## src/rtl/riscv_pkg.sv

```systemverilog
// Shared types and constants for the RV32 core: memory access sizes,
// load/store unit FSM states and the default bus response timeout.
package riscv_pkg;

    localparam int XLEN                = 32;
    localparam int LSU_TIMEOUT_DEFAULT = 64;

    typedef enum logic [1:0] {
        MEM_BYTE = 2'b00,
        MEM_HALF = 2'b01,
        MEM_WORD = 2'b10
    } mem_size_e;

    typedef enum logic [1:0] {
        LSU_IDLE,
        LSU_REQ,
        LSU_WAIT_RSP
    } lsu_state_e;

endpackage

```

## src/rtl/lsu_data_align.sv

```systemverilog
// Combinational lane steering for a 32-bit data bus: byte enables and
// lane-replicated store data on the way out, lane extraction plus sign or
// zero extension of load data on the way back. Size 2'b11 behaves as word.
module lsu_data_align
    import riscv_pkg::*;
(
    input  logic [1:0]      i_size,
    input  logic [1:0]      i_offset,
    input  logic            i_sign_ext,
    input  logic [XLEN-1:0] i_wdata,
    input  logic [XLEN-1:0] i_rdata,
    output logic [3:0]      o_be,
    output logic [XLEN-1:0] o_wdata,
    output logic [XLEN-1:0] o_rdata
);

    logic [XLEN-1:0] w_shifted;

    assign w_shifted = i_rdata >> {i_offset, 3'b000};

    // Select enables, replicate store data and extend the addressed load lane
    always_comb begin
        o_be    = 4'b1111;
        o_wdata = i_wdata;
        o_rdata = w_shifted;
        case (i_size)
            MEM_BYTE: begin
                o_be    = 4'b0001 << i_offset;
                o_wdata = {(XLEN/8){i_wdata[7:0]}};
                o_rdata = {{(XLEN-8){i_sign_ext & w_shifted[7]}}, w_shifted[7:0]};
            end
            MEM_HALF: begin
                o_be    = 4'b0011 << i_offset;
                o_wdata = {(XLEN/16){i_wdata[15:0]}};
                o_rdata = {{(XLEN-16){i_sign_ext & w_shifted[15]}}, w_shifted[15:0]};
            end
            default: begin
                o_be    = 4'b1111;
                o_wdata = i_wdata;
                o_rdata = w_shifted;
            end
        endcase
    end

endmodule

```

## src/rtl/load_store_unit.sv

```systemverilog
// Multi-cycle load/store sequencer between the single-cycle datapath and a
// request/grant/response data bus. One transaction at a time; the core is
// stalled until the response (or a timeout) retires the access.
module load_store_unit
    import riscv_pkg::*;
#(
    parameter int TIMEOUT_CYCLES = LSU_TIMEOUT_DEFAULT
)
(
    input  logic            clk_i,
    input  logic            rst_ni,
    input  logic            mem_read_en_i,
    input  logic            mem_write_en_i,
    input  logic [1:0]      mem_size_i,
    input  logic            mem_sign_ext_i,
    input  logic [XLEN-1:0] addr_i,
    input  logic [XLEN-1:0] wdata_i,
    output logic            stall_o,
    output logic            done_o,
    output logic [XLEN-1:0] rdata_o,
    output logic            misaligned_o,
    output logic            bus_err_o,
    output logic            data_req_o,
    input  logic            data_gnt_i,
    output logic            data_we_o,
    output logic [3:0]      data_be_o,
    output logic [XLEN-1:0] data_addr_o,
    output logic [XLEN-1:0] data_wdata_o,
    input  logic            data_rvalid_i,
    input  logic [XLEN-1:0] data_rdata_i,
    input  logic            data_err_i
);

    localparam int            CW   = $clog2(TIMEOUT_CYCLES);
    localparam logic [CW-1:0] TMAX = CW'(TIMEOUT_CYCLES - 1);

    lsu_state_e      r_state;
    lsu_state_e      w_next;
    logic [CW-1:0]   r_count;
    logic            r_we;
    logic [3:0]      r_be;
    logic [XLEN-1:0] r_addr;
    logic [XLEN-1:0] r_wdata;
    logic [1:0]      r_size;
    logic            r_sign_ext;
    logic [1:0]      r_offset;

    logic            w_access;
    logic            w_misaligned;
    logic            w_idle;
    logic            w_capture;
    logic            w_timeout;
    logic [1:0]      w_al_size;
    logic [1:0]      w_al_offset;
    logic [3:0]      w_be;
    logic [XLEN-1:0] w_wdata_rep;
    logic [XLEN-1:0] w_load_data;

    assign w_access    = mem_read_en_i | mem_write_en_i;
    assign w_idle      = (r_state == LSU_IDLE);
    assign w_timeout   = (r_count == TMAX);
    assign w_al_size   = w_idle ? mem_size_i : r_size;
    assign w_al_offset = w_idle ? addr_i[1:0] : r_offset;

    // Byte accesses are always aligned; halves need bit 0 clear, words both bits
    always_comb begin
        case (mem_size_i)
            MEM_BYTE: w_misaligned = 1'b0;
            MEM_HALF: w_misaligned = addr_i[0];
            default:  w_misaligned = (addr_i[1:0] != 2'b00);
        endcase
    end

    // In IDLE the aligner sees the live request; afterwards the captured access
    lsu_data_align u_align (
        .i_size     (w_al_size),
        .i_offset   (w_al_offset),
        .i_sign_ext (r_sign_ext),
        .i_wdata    (wdata_i),
        .i_rdata    (data_rdata_i),
        .o_be       (w_be),
        .o_wdata    (w_wdata_rep),
        .o_rdata    (w_load_data)
    );

    // Next-state and output decode; everything is forced low while in reset
    always_comb begin
        w_next       = r_state;
        w_capture    = 1'b0;
        stall_o      = 1'b0;
        done_o       = 1'b0;
        rdata_o      = '0;
        misaligned_o = 1'b0;
        bus_err_o    = 1'b0;
        data_req_o   = 1'b0;
        data_we_o    = 1'b0;
        data_be_o    = 4'b0000;
        data_addr_o  = '0;
        data_wdata_o = '0;
        if (rst_ni) begin
            case (r_state)
                LSU_IDLE: begin
                    if (w_access) begin
                        if (w_misaligned) begin
                            misaligned_o = 1'b1;
                        end else begin
                            data_req_o   = 1'b1;
                            stall_o      = 1'b1;
                            data_we_o    = mem_write_en_i;
                            data_be_o    = w_be;
                            data_addr_o  = {addr_i[XLEN-1:2], 2'b00};
                            data_wdata_o = w_wdata_rep;
                            w_capture    = 1'b1;
                            w_next       = data_gnt_i ? LSU_WAIT_RSP : LSU_REQ;
                        end
                    end
                end
                LSU_REQ: begin
                    if (w_timeout) begin
                        bus_err_o = 1'b1;
                        done_o    = 1'b1;
                        w_next    = LSU_IDLE;
                    end else begin
                        data_req_o   = 1'b1;
                        stall_o      = 1'b1;
                        data_we_o    = r_we;
                        data_be_o    = r_be;
                        data_addr_o  = r_addr;
                        data_wdata_o = r_wdata;
                        if (data_gnt_i) begin
                            w_next = LSU_WAIT_RSP;
                        end
                    end
                end
                LSU_WAIT_RSP: begin
                    if (data_rvalid_i) begin
                        done_o = 1'b1;
                        w_next = LSU_IDLE;
                        if (data_err_i) begin
                            bus_err_o = 1'b1;
                        end else if (!r_we) begin
                            rdata_o = w_load_data;
                        end
                    end else if (w_timeout) begin
                        bus_err_o = 1'b1;
                        done_o    = 1'b1;
                        w_next    = LSU_IDLE;
                    end else begin
                        stall_o = 1'b1;
                    end
                end
                default: w_next = LSU_IDLE;
            endcase
        end
    end

    // State register, access capture and timeout counter
    always_ff @(posedge clk_i) begin
        if (!rst_ni) begin
            r_state    <= LSU_IDLE;
            r_count    <= '0;
            r_we       <= 1'b0;
            r_be       <= 4'b0000;
            r_addr     <= '0;
            r_wdata    <= '0;
            r_size     <= 2'b00;
            r_sign_ext <= 1'b0;
            r_offset   <= 2'b00;
        end else begin
            r_state <= w_next;
            if (w_idle) begin
                r_count <= '0;
            end else begin
                r_count <= r_count + 1'b1;
            end
            if (w_capture) begin
                r_we       <= mem_write_en_i;
                r_be       <= w_be;
                r_addr     <= {addr_i[XLEN-1:2], 2'b00};
                r_wdata    <= w_wdata_rep;
                r_size     <= mem_size_i;
                r_sign_ext <= mem_sign_ext_i;
                r_offset   <= addr_i[1:0];
            end
        end
    end

endmodule

```

## config.mk

```make
export PLATFORM = ihp-sg13g2
export DESIGN_NAME = load_store_unit
export DESIGN_NICKNAME = d
export VERILOG_FILES = /design/src/rtl/riscv_pkg.sv /design/src/rtl/lsu_data_align.sv /design/src/rtl/load_store_unit.sv
export SDC_FILE = /design/constraint.sdc
export NUM_CORES = 1
export LEC_CHECK = 0
export BUFFER_PORTS_ARGS = -buffer_cell sg13g2_buf_4
export CAP_MARGIN = 20
export CORE_MARGIN = 30
export CORE_UTILIZATION = 48
export DETAILED_ROUTE_END_ITERATION = 16
export GPL_ROUTABILITY_DRIVEN = 0
export PLACE_DENSITY = 0.8
export SKIP_CTS_REPAIR_TIMING = 1
export SLEW_MARGIN = 20
export SYNTH_ARGS = -nofsm -noshare
export SYNTH_HDL_FRONTEND = slang
export SYNTH_SLANG_ARGS = --single-unit
```

## constraint.sdc

```tcl
create_clock -name clk_i -period 1.21 [get_ports clk_i]
set_input_delay 0.0605 -clock clk_i [delete_from_list [all_inputs] [get_ports clk_i]]
set_output_delay 0.0605 -clock clk_i [all_outputs]
set_load 0.005 [all_outputs]
```

==> results.yml, run 1 <==
status:
  status: "finished with violations"
  violations: "fanout limit, setup timing"
power_and_ir_drop:
  pwr-share-seq_pct: 46.4
  comb_power_share_pct: 19.5
  p_switching_w: 0.001599
  p_int_w: 0.006636
  power.share.clock_pct: 34.2
  power_leakage_nw: 437.8
  power.density_mw_per_mm2: 504.1
  ir_drop_mv: 8.636
  switching_share_pct: 19.41
final_layout:
  seq_area_mm2: 0.003925
  area_delta_synth_final_pct: 63.42
  drive_above_1_share_pct: 30.88
  finalNetCount: 1261
  diodes: 0
  fill_cells: 842
  multi_input_area_mm2: 0.005213
  fin_area_mm2: 0.01634
  fin_cells: 1153
clock_tree:
  cts_buffers: 17
  cts_num_sinks: 80
  cts_tree: "built"
  cts-root-buf: "buf_8"
  h-tree-depth: 4
  clk_latency_ns: 0.29
  clockBufferDepth: 2
  clkTransAtPathRegs_ns: 0.03
worst_setup_path:
  path_class: "flop to primary output"
  path_max_fanout: 6
  start_kind: "flop"
  worstPathArrival_ns: 1.56
  cp-end-kind: "primary output"
  r2r_cells: 11
  required_ns: 1.15
route:
  ant_nets: 0
  drt_wl_total_mm: 32.48
  topRoutingLayerUsed: "Metal5"
  wl_per_cell_um: 28.17
  drt_pass1_iterations: 7
  drc_errors: 0
  dr_total_vias: 6579
  vias_per_cell: 5.706
  wl_metal2_mm: 17.44
  dr_wl_metal3_mm: 13.70
  initialDrtViolationCount: 452
  wl_metal4_mm: 1.287
placement:
  placed_cell_area_mm2: 0.01427
  dp_hpwl_mm: 25.17
  placed_cells: 1076
  port_buffers: 209
sta:
  finalCritPeriodShare_pct: 133.5
  finalMaxSlewViolations: 0
  hold-worst-slack_ns: 0.03768
  finalSetupViolCount: 107
  rsz0062_at_grt: "true"
  worst_slew_pin_slew_ns: 0.1760
  fmax_mhz: 618.9
  max_slew_margin_pct: 92.98
  drv_fanout: 1
  final_hold_viol_count: 0
  layout_setup_ws_ns: -0.4058
  finalCriticalPeriod_ns: 1.616
  clock_skew_ns: 0.005809
logic_synthesis:
  synth_cell_types: 33
  syn_area_mm2: 0.009996
  yosysWarnings: 1
  syn-instance-count: 721
  ys_top_cells_by_area: "dfrbpq_1, nand2_1, mux2_1, a22oi_1, a21oi_1"
  synth.avg_cell_area_um2: 13.86
  synth_top_cell_by_area: "dfrbpq_1"
  yosysSeqAreaShare_pct: 39.22
  synth-seq-cells: 80
  yosysTopAreaCellShare_pct: 39.22
floorplan:
  core_mm2: 0.02068
  start_util_pct: 48.32
  die-area_mm2: 0.04174
  rows: 38
  taps: 0
  die_h_um: 204.3
  die_x_um: 204.3
  io_pins: 212
hold_path:
  min_path_type: "primary input to flop"
  hold_path_depth: 4
grt:
  grt_pass1_vias: 6243
  gr-total-overflow: 0
  grt_max_degree: 17
  antenna_found_initial: 0
  grt_pass1_wl_mm: 43.98
  track_usage_pct: 9.281
job:
  max-cap-violations: 0
==> final timing paths <==
path | from | to | slack [ns]
worst max-delay path | r_state[1] | rdata_o[31] | -0.41
worst min-delay path | mem_read_en_i | r_we | 0.04
worst max register to register | r_count[2] | r_state[0] | -0.09
worst min register to register | r_wdata[27] | r_wdata[27] | 0.29
==> registers in the layout, indices dropped and copies added (netlist names) <==
signal and cells:
r_wdata 32, r_addr 30, r_count 6, r_be 4, r_offset 2, r_size 2
r_state 2, r_sign_ext 1, r_we 1
==> power groups by stage <==
stage	logic (W)	clock network [W]	registers (W)
3_3_place_gp	0.00132	0	0.00384
4_1_cts	0.00135	0.00285	0.00381
2_1_floorplan	0.000699	0	0.00383
5_1_grt	0.00172	0.00293	0.00383
3_5_place_dp	0.00134	0	0.00385
6_report	0.00160	0.00281	0.00382
==> cell usage after synthesis (all sizes together) <==
cell type,n
o21ai,37
nand3b,3
and3,3
nor2b,10
dfrbpq,80
xor2,3
nand2b,4
buf,65
mux2,53
nand2,155
tiehi,1
mux4,1
a21o,4
tielo,1
inv,62
or2,4
xnor2,2
a21oi,73
nand3,39
nand4,4
nor2,36
and4,2
and2,3
nor3,8
a22oi,66
nor4,2
==> layer usage <==
layer   GRT usage (%)  vias up
Metal1              -     3292
Metal2          23.08     3034
Metal3          14.88      246
Metal4        0.05262        7
Metal5              0        -
==> per-stage QoR <==
step	total power (W)	setup WS (ns)	util (%)	setup TNS, ns
global placement	0.005164	-0.02501	68.97	-0.07450
global route	0.008480	-0.4869	78.97	-40.86
finish	0.008235	-0.4058	78.97	-29.07
floorplan	0.004526	-0.005585	-	-0.05277
CTS	0.008013	-0.3871	72.60	-31.02
detailed placement	0.005186	-0.07040	68.97	-1.406
==> kinds of logic (layout without fill, tap and decap cells) <==
kind of cell           count (synthesis)  after routing  synth area share [%]
AO/OA/AOI/OAI                        180            180                 17.66
buffers and inverters                127            479                 10.33
XOR/XNOR                               5              5                0.7263
AND/OR/NAND/NOR                      273            273                 21.90
flip-flops                            80             80                 39.22
multiplexers                          54             54                 10.02
other                                  2             82                0.1453
==> layout by cell type, fill, tap and decap left out, drive strengths merged, types with 4 or more instances in the layout <==
master	Yosys	layout
nand4	4	4
nor2b	10	10
o21ai	37	37
a21o	4	4
dfrbpq	80	80
tiehi	1	80
mux2	53	53
nor2	36	36
dlygate4sd3	0	43
buf	65	374
inv	62	62
nor3	8	8
a21oi	73	73
or2	4	4
nand2b	4	4
nand3	39	39
nand2	155	155
a22oi	66	66
==> area by class of cell <==
class / instances / area share (%)
clock buffer: 17 / 4.587
inverter: 62 / 2.066
multi-input combinational: 512 / 31.91
timing repair buffer: 400 / 33.77
sequential: 80 / 24.03
tie: 82 / 3.643
==> worst max-delay path, cell delays in order, from the launching register on <==
cell	delay, ns
dfrbpq_1	0.18
nor2_2	0.09
mux2_2	0.22
buf_8	0.10
o21ai_1	0.13
nand3_1	0.20
buf_2	0.17
nand3_1	0.07
buf_4	0.10
No activity file was read; power rests on OpenSTA's default activity.
==> run 2, diff against run 1 <==
--- a/config.mk
+++ b/config.mk
@@ -8,10 +8,10 @@
 export BUFFER_PORTS_ARGS = -buffer_cell sg13g2_buf_4
 export CAP_MARGIN = 20
 export CORE_MARGIN = 30
-export CORE_UTILIZATION = 48
+export CORE_UTILIZATION = 53
 export DETAILED_ROUTE_END_ITERATION = 16
 export GPL_ROUTABILITY_DRIVEN = 0
-export PLACE_DENSITY = 0.8
+export PLACE_DENSITY = 0.84
 export SKIP_CTS_REPAIR_TIMING = 1
 export SLEW_MARGIN = 20
 export SYNTH_ARGS = -nofsm -noshare
==> constraint.sdc (replaced) <==
create_clock -name clk_i -period 1.62 [get_ports clk_i]
set_input_delay 0.081 -clock clk_i [delete_from_list [all_inputs] [get_ports clk_i]]
set_output_delay 0.081 -clock clk_i [all_outputs]
set_load 0.005 [all_outputs]
==> run 2 against run 1 <==
The flow still finishes with violations (fanout limit, setup timing); largest cell class unchanged; critical endpoint is now rdata_o[19]; critical path type unchanged; sequential cell count stayed put; final area is 2.5% lower; global-route usage is 0.37 points higher; die area is 6.7% lower.
==> results.yml, run 2 (synthesis gave the netlist of run 1 again) <==
status:
  violations: "fanout limit, setup timing"
  status: "finished with violations"
route:
  wl_metal2_mm: 17.56
  wl_metal4_mm: 2.020
  ant_nets: 0
  dr_total_vias: 6749
  drt_pass1_iterations: 5
  drc_errors: 0
  drt_wl_total_mm: 33.43
  dr_wl_metal3_mm: 13.78
  wl_per_cell_um: 29.46
  initialDrtViolationCount: 511
  vias_per_cell: 5.946
clock_tree:
  clk_latency_ns: 0.34
  cts_buffers: 17
  cts_tree: "built"
  cts-root-buf: "buf_4"
  h-tree-depth: 4
  clkTransAtPathRegs_ns: 0.04
  clockBufferDepth: 2
  cts_num_sinks: 80
floorplan:
  die-area_mm2: 0.03894
  die_x_um: 197.3
  die_h_um: 197.3
  core_mm2: 0.01862
  taps: 0
  io_pins: 212
  start_util_pct: 53.69
  rows: 36
final_layout:
  top_regs: "r_wdata (32), r_addr (30), r_count (6)"
  largest_reg_flops: 32
  drive_above_1_share_pct: 28.46
  regMostFlops: "r_wdata"
  area_delta_synth_final_pct: 59.38
  diodes: 0
  mostFrequentLayoutCell: "buf_4"
  finalNetCount: 1243
  final_cell_mix: "buf_4, nand2_1, tiehi"
  fin_cells: 1135
sta:
  finalMaxSlewViolations: 0
  drv_fanout: 1
  finalCritPeriodShare_pct: 109.6
  finalSetupViolCount: 90
  clock_skew_ns: 0.007625
  layout_setup_ws_ns: -0.1560
  max_slew_margin_pct: 89.14
  worst_slew_pin_slew_ns: 0.2722
  rsz0062_at_grt: "true"
  final_hold_viol_count: 0
  fmax_mhz: 563.0
  hold-worst-slack_ns: 0.02296
  finalCriticalPeriod_ns: 1.776
placement:
  placed_cells: 1029
  port_buffers: 209
  dp_hpwl_mm: 24.35
worst_setup_path:
  r2r_cells: 9
  path_max_fanout: 8
  cp-end-kind: "primary output"
  worstPathArrival_ns: 1.70
  required_ns: 1.54
  path_class: "flop to primary output"
  start_kind: "flop"
power_and_ir_drop:
  power.density_mw_per_mm2: 332.4
  power_leakage_nw: 339.8
  ir_drop_mv: 4.096
grt:
  grt_pass1_vias: 5947
  gr-total-overflow: 0
  track_usage_pct: 9.649
  antenna_found_initial: 0
  grt_pass1_wl_mm: 42.08
  grt_max_degree: 17
hold_path:
  min_path_type: "primary input to flop"
  hold_path_depth: 4
job:
  max-cap-violations: 0
==> run 2: cell count changes in the layout (fill, tap and decap cells not counted), moves of 6 or more <==
cell and change:
dlygate4sd3_1 +6, buf_16 -12, buf_4 -9, buf_8 +18
buf_2 -22
==> run 2: area by class of cell <==
| cell class | count | area (um2) |
|---|---|---|
| timing repair buffer | 382 | 5528 |
| tie | 82 | 595.1 |
| fill | 637 | 2685 |
| sequential | 80 | 3926 |
| clock buffer | 17 | 391.9 |
| multi-input combinational | 512 | 5151 |
| inverter | 62 | 337.5 |
==> run 2: worst max-delay path: stages, from the launching register on <==
cell      delay [ns]
dfrbpq_2        0.22
nor2_2          0.17
mux2_2          0.24
buf_4           0.11
o21ai_1         0.13
nand3_1         0.13
buf_4           0.12
buf_2           0.10
nand3_1         0.05
buf_4           0.10
==> run 2: routing by layer <==
layer / vias to the layer above / share of wire, % / global-route usage [%]
Metal2: 3134 / 53 / 24.17
Metal3: 346 / 41 / 15.38
Metal4: 10 / 6.0 / 0
Metal1: 3259 / - / -
Metal5: - / 0.20 / 0
==> run 2: per-stage QoR <==
step                      TNS (ns)  total power (W)  utilization [%]  setup slack (ns)  area, um2
after CTS                   -22.09         0.004994            75.04           -0.2968      13970
after global placement           0         0.003743            72.93            0.1300      13580
final                       -6.623         0.005295            85.58           -0.1560      15930
after floorplan                  0         0.003381                -            0.3624      10580
after global routing        -13.56         0.005470            85.58           -0.2132      15930
after detailed placement         0         0.003760            72.93           0.06531      13580
==> run 2: final timing paths <==
| check | start | slack, ns | end |
|---|---|---|---|
| max | r_state[1] | -0.16 | rdata_o[19] |
| min | mem_read_en_i | 0.02 | r_we |
| max reg2reg | r_state[1] | 0.11 | r_addr[3] |
| min reg2reg | r_wdata[27] | 0.29 | r_wdata[27] |
==> run 2: power by group <==
group,internal (W),switching [W]
sequential,0.00281,0.0000418
clock,0.000743,0.000508
combinational,0.000661,0.000532
==> run 3, diff against run 2 <==
--- a/config.mk
+++ b/config.mk
@@ -5,13 +5,15 @@
 export SDC_FILE = /design/constraint.sdc
 export NUM_CORES = 1
 export LEC_CHECK = 0
+export ABC_AREA = 1
 export BUFFER_PORTS_ARGS = -buffer_cell sg13g2_buf_4
 export CAP_MARGIN = 20
 export CORE_MARGIN = 30
-export CORE_UTILIZATION = 53
+export CORE_UTILIZATION = 52
 export DETAILED_ROUTE_END_ITERATION = 16
 export GPL_ROUTABILITY_DRIVEN = 0
-export PLACE_DENSITY = 0.84
+export HOLD_SLACK_MARGIN = 0.12
+export PLACE_DENSITY = 0.83
 export SKIP_CTS_REPAIR_TIMING = 1
 export SLEW_MARGIN = 20
 export SYNTH_ARGS = -nofsm -noshare
==> run 3 against run 2 <==
The run still ends with fanout limit, setup timing unresolved; global-route usage barely moved; clock skew shrank 0.0034 ns; die area increased by 0.40%; synthesized cell count grew 10%; combinational power is 140% higher; sequential share of layout area up 0.34 points; fmax increased by 0.91%; register-to-register slack improved by 0.07 ns; setup slack gained 0.016 ns; count of clock-buffer cells in the layout unchanged.
==> results.yml, run 3 <==
sta:
  finalMaxSlewViolations: 0
  clock_skew_ns: 0.004233
  final_hold_viol_count: 0
  finalCritPeriodShare_pct: 108.6
  drv_fanout: 1
  finalSetupViolCount: 73
  worst_slew_pin_slew_ns: 0.2556
  finalCriticalPeriod_ns: 1.760
  layout_setup_ws_ns: -0.1400
  max_slew_margin_pct: 89.81
  fmax_mhz: 568.2
  finalSetupTns_ns: -3.852
  rsz0062_at_grt: "true"
floorplan:
  die_h_um: 197.7
  die-area_mm2: 0.03909
  rows: 36
  taps: 0
  io_pins: 212
  die_x_um: 197.7
  core_mm2: 0.01868
  start_util_pct: 52.80
clock_tree:
  cts_num_sinks: 80
  clk_latency_ns: 0.33
  cts_buffers: 17
  clockBufferDepth: 2
  h-tree-depth: 4
  cts-root-buf: "buf_4"
  clkTransAtPathRegs_ns: 0.03
  cts_tree: "built"
route:
  drt_wl_total_mm: 32.84
  drt_pass1_iterations: 4
  wl_per_cell_um: 26.74
  initialDrtViolationCount: 465
  vias_per_cell: 5.624
  drc_errors: 0
  ant_nets: 0
  dr_total_vias: 6906
worst_setup_path:
  worstPathArrival_ns: 1.68
  required_ns: 1.54
  cp-end-kind: "primary output"
  start_kind: "flop"
  cp_top_family: "simple AND/OR/NAND/NOR gates"
  path_max_fanout: 8
  crit_slowest_cell: "dfrbpq_2"
  critPathMaxStageDelay_ns: 0.20
  path_buf_inv: 4
  cp_cell_sequence: "nor2_2, buf_8, buf_2, nor2_2, a21oi_2, nand3_1, nand2_1, nand2_2, nand2_2, buf_1, nor2_1, nor2_1, buf_4"
  path_class: "flop to primary output"
grt:
  antenna_found_initial: 0
  track_usage_pct: 9.619
  grt_pass1_wl_mm: 42.39
  gr-total-overflow: 0
  grt_pass1_vias: 6188
  grt_max_degree: 17
final_layout:
  fin_util_pct: 84.03
  final_cell_mix: "buf_4, nand2_1, o21ai_1"
  fin_cells: 1228
  top_regs: "r_wdata (32), r_addr (30), r_count (6)"
  diodes: 0
  fill_cells: 714
  finalNetCount: 1336
  mostFrequentLayoutCell: "buf_4"
  largest_reg_flops: 32
  area_delta_synth_final_pct: 59.16
  fin_area_mm2: 0.01570
  regMostFlops: "r_wdata"
  drive_above_1_share_pct: 27.44
logic_synthesis:
  synth.avg_cell_area_um2: 12.39
  synth_cell_types: 28
  yosysMostFrequentCell: "nand2_1"
  yosysTopAreaCellShare_pct: 39.74
  synthFlopType: "dfrbpq_1"
  syn_area_mm2: 0.009863
  yosysSeqAreaShare_pct: 39.74
  syn-instance-count: 796
  ys_top_cells_by_area: "dfrbpq_1, nand2_1, o21ai_1, a21oi_1, inv_1"
  synth-seq-cells: 80
  yosysWarnings: 1
  yosys-top-cells-count: "nand2_1, o21ai_1, a21oi_1"
  synth_top_cell_by_area: "dfrbpq_1"
placement:
  dp_hpwl_mm: 24.68
  placed_cell_area_mm2: 0.01371
  placed_cells: 1125
  port_buffers: 209
job:
  max-cap-violations: 0
power_and_ir_drop:
  ir_drop_mv: 17.97
  finalPower_w: 0.007167
  power_leakage_nw: 338.0
  power.density_mw_per_mm2: 456.6
status:
  status: "finished with violations"
  violations: "fanout limit, setup timing"
hold_path:
  min_path_type: "primary input to flop"
[run 3: stage by stage]
stage | worst slack (ns) | hold slack [ns]
after floorplan | 0.3998 | 0.1974
after global placement | 0.09651 | 0.2623
after detailed placement | 0.05628 | 0.2624
after CTS | -0.3122 | -0.08173
after global routing | -0.2510 | 0.1389
final | -0.1400 | 0.1331
[run 3: cell type report]
class / count / area (um2) / share of cell area [%]
timing repair buffer: 391 / 5269 / 33.56
multi-input combinational: 556 / 4946 / 31.51
sequential: 80 / 3923 / 24.99
tie: 82 / 595.1 / 3.791
inverter: 102 / 573.4 / 3.652
clock buffer: 17 / 391.9 / 2.497
[run 3: final timing paths]
kind	cells past startpoint	slack (ns)	from	to
max	13	-0.14	r_state[0]	rdata_o[24]
min	6	0.13	data_rvalid_i	r_state[1]
max reg2reg	11	0.18	r_state[0]	r_wdata[16]
min reg2reg	1	0.30	r_count[0]	r_count[0]
[run 3: report_power, final]
part           switching [W]  internal, W
clock               0.000505     0.000744
combinational        0.00154      0.00134
sequential         0.0000722      0.00296
[run 3: worst register-to-register path, stage by stage (launching register included)]
cell and delay, ns:
dfrbpq_2 0.20, nor2_2 0.07, buf_8 0.09, inv_4 0.04, nor3_2 0.09, nand2_2 0.10
buf_1 0.11, buf_1 0.15, buf_1 0.17, buf_1 0.18, nand2_1 0.06, a21oi_1 0.06
[run 3: logic make-up (layout without fill, tap and decap cells)]
family	after synthesis	in the layout	share of synthesized area (%)
simple gates	324	324	26.56
compound gates	227	227	21.39
buf+inv	158	510	11.24
flops	80	80	39.74
mux	5	5	0.9198
other cells	2	82	0.1472
[run 3: per-layer routing]
metal / up-vias / GRT usage [%] / routed length [um]
Metal1: 3396 / - / -
Metal2: 3187 / 23.18 / 16410
Metal3: 316 / 15.79 / 14260
Metal4: 7 / 0.3171 / 2130
Metal5: - / 0 / 43
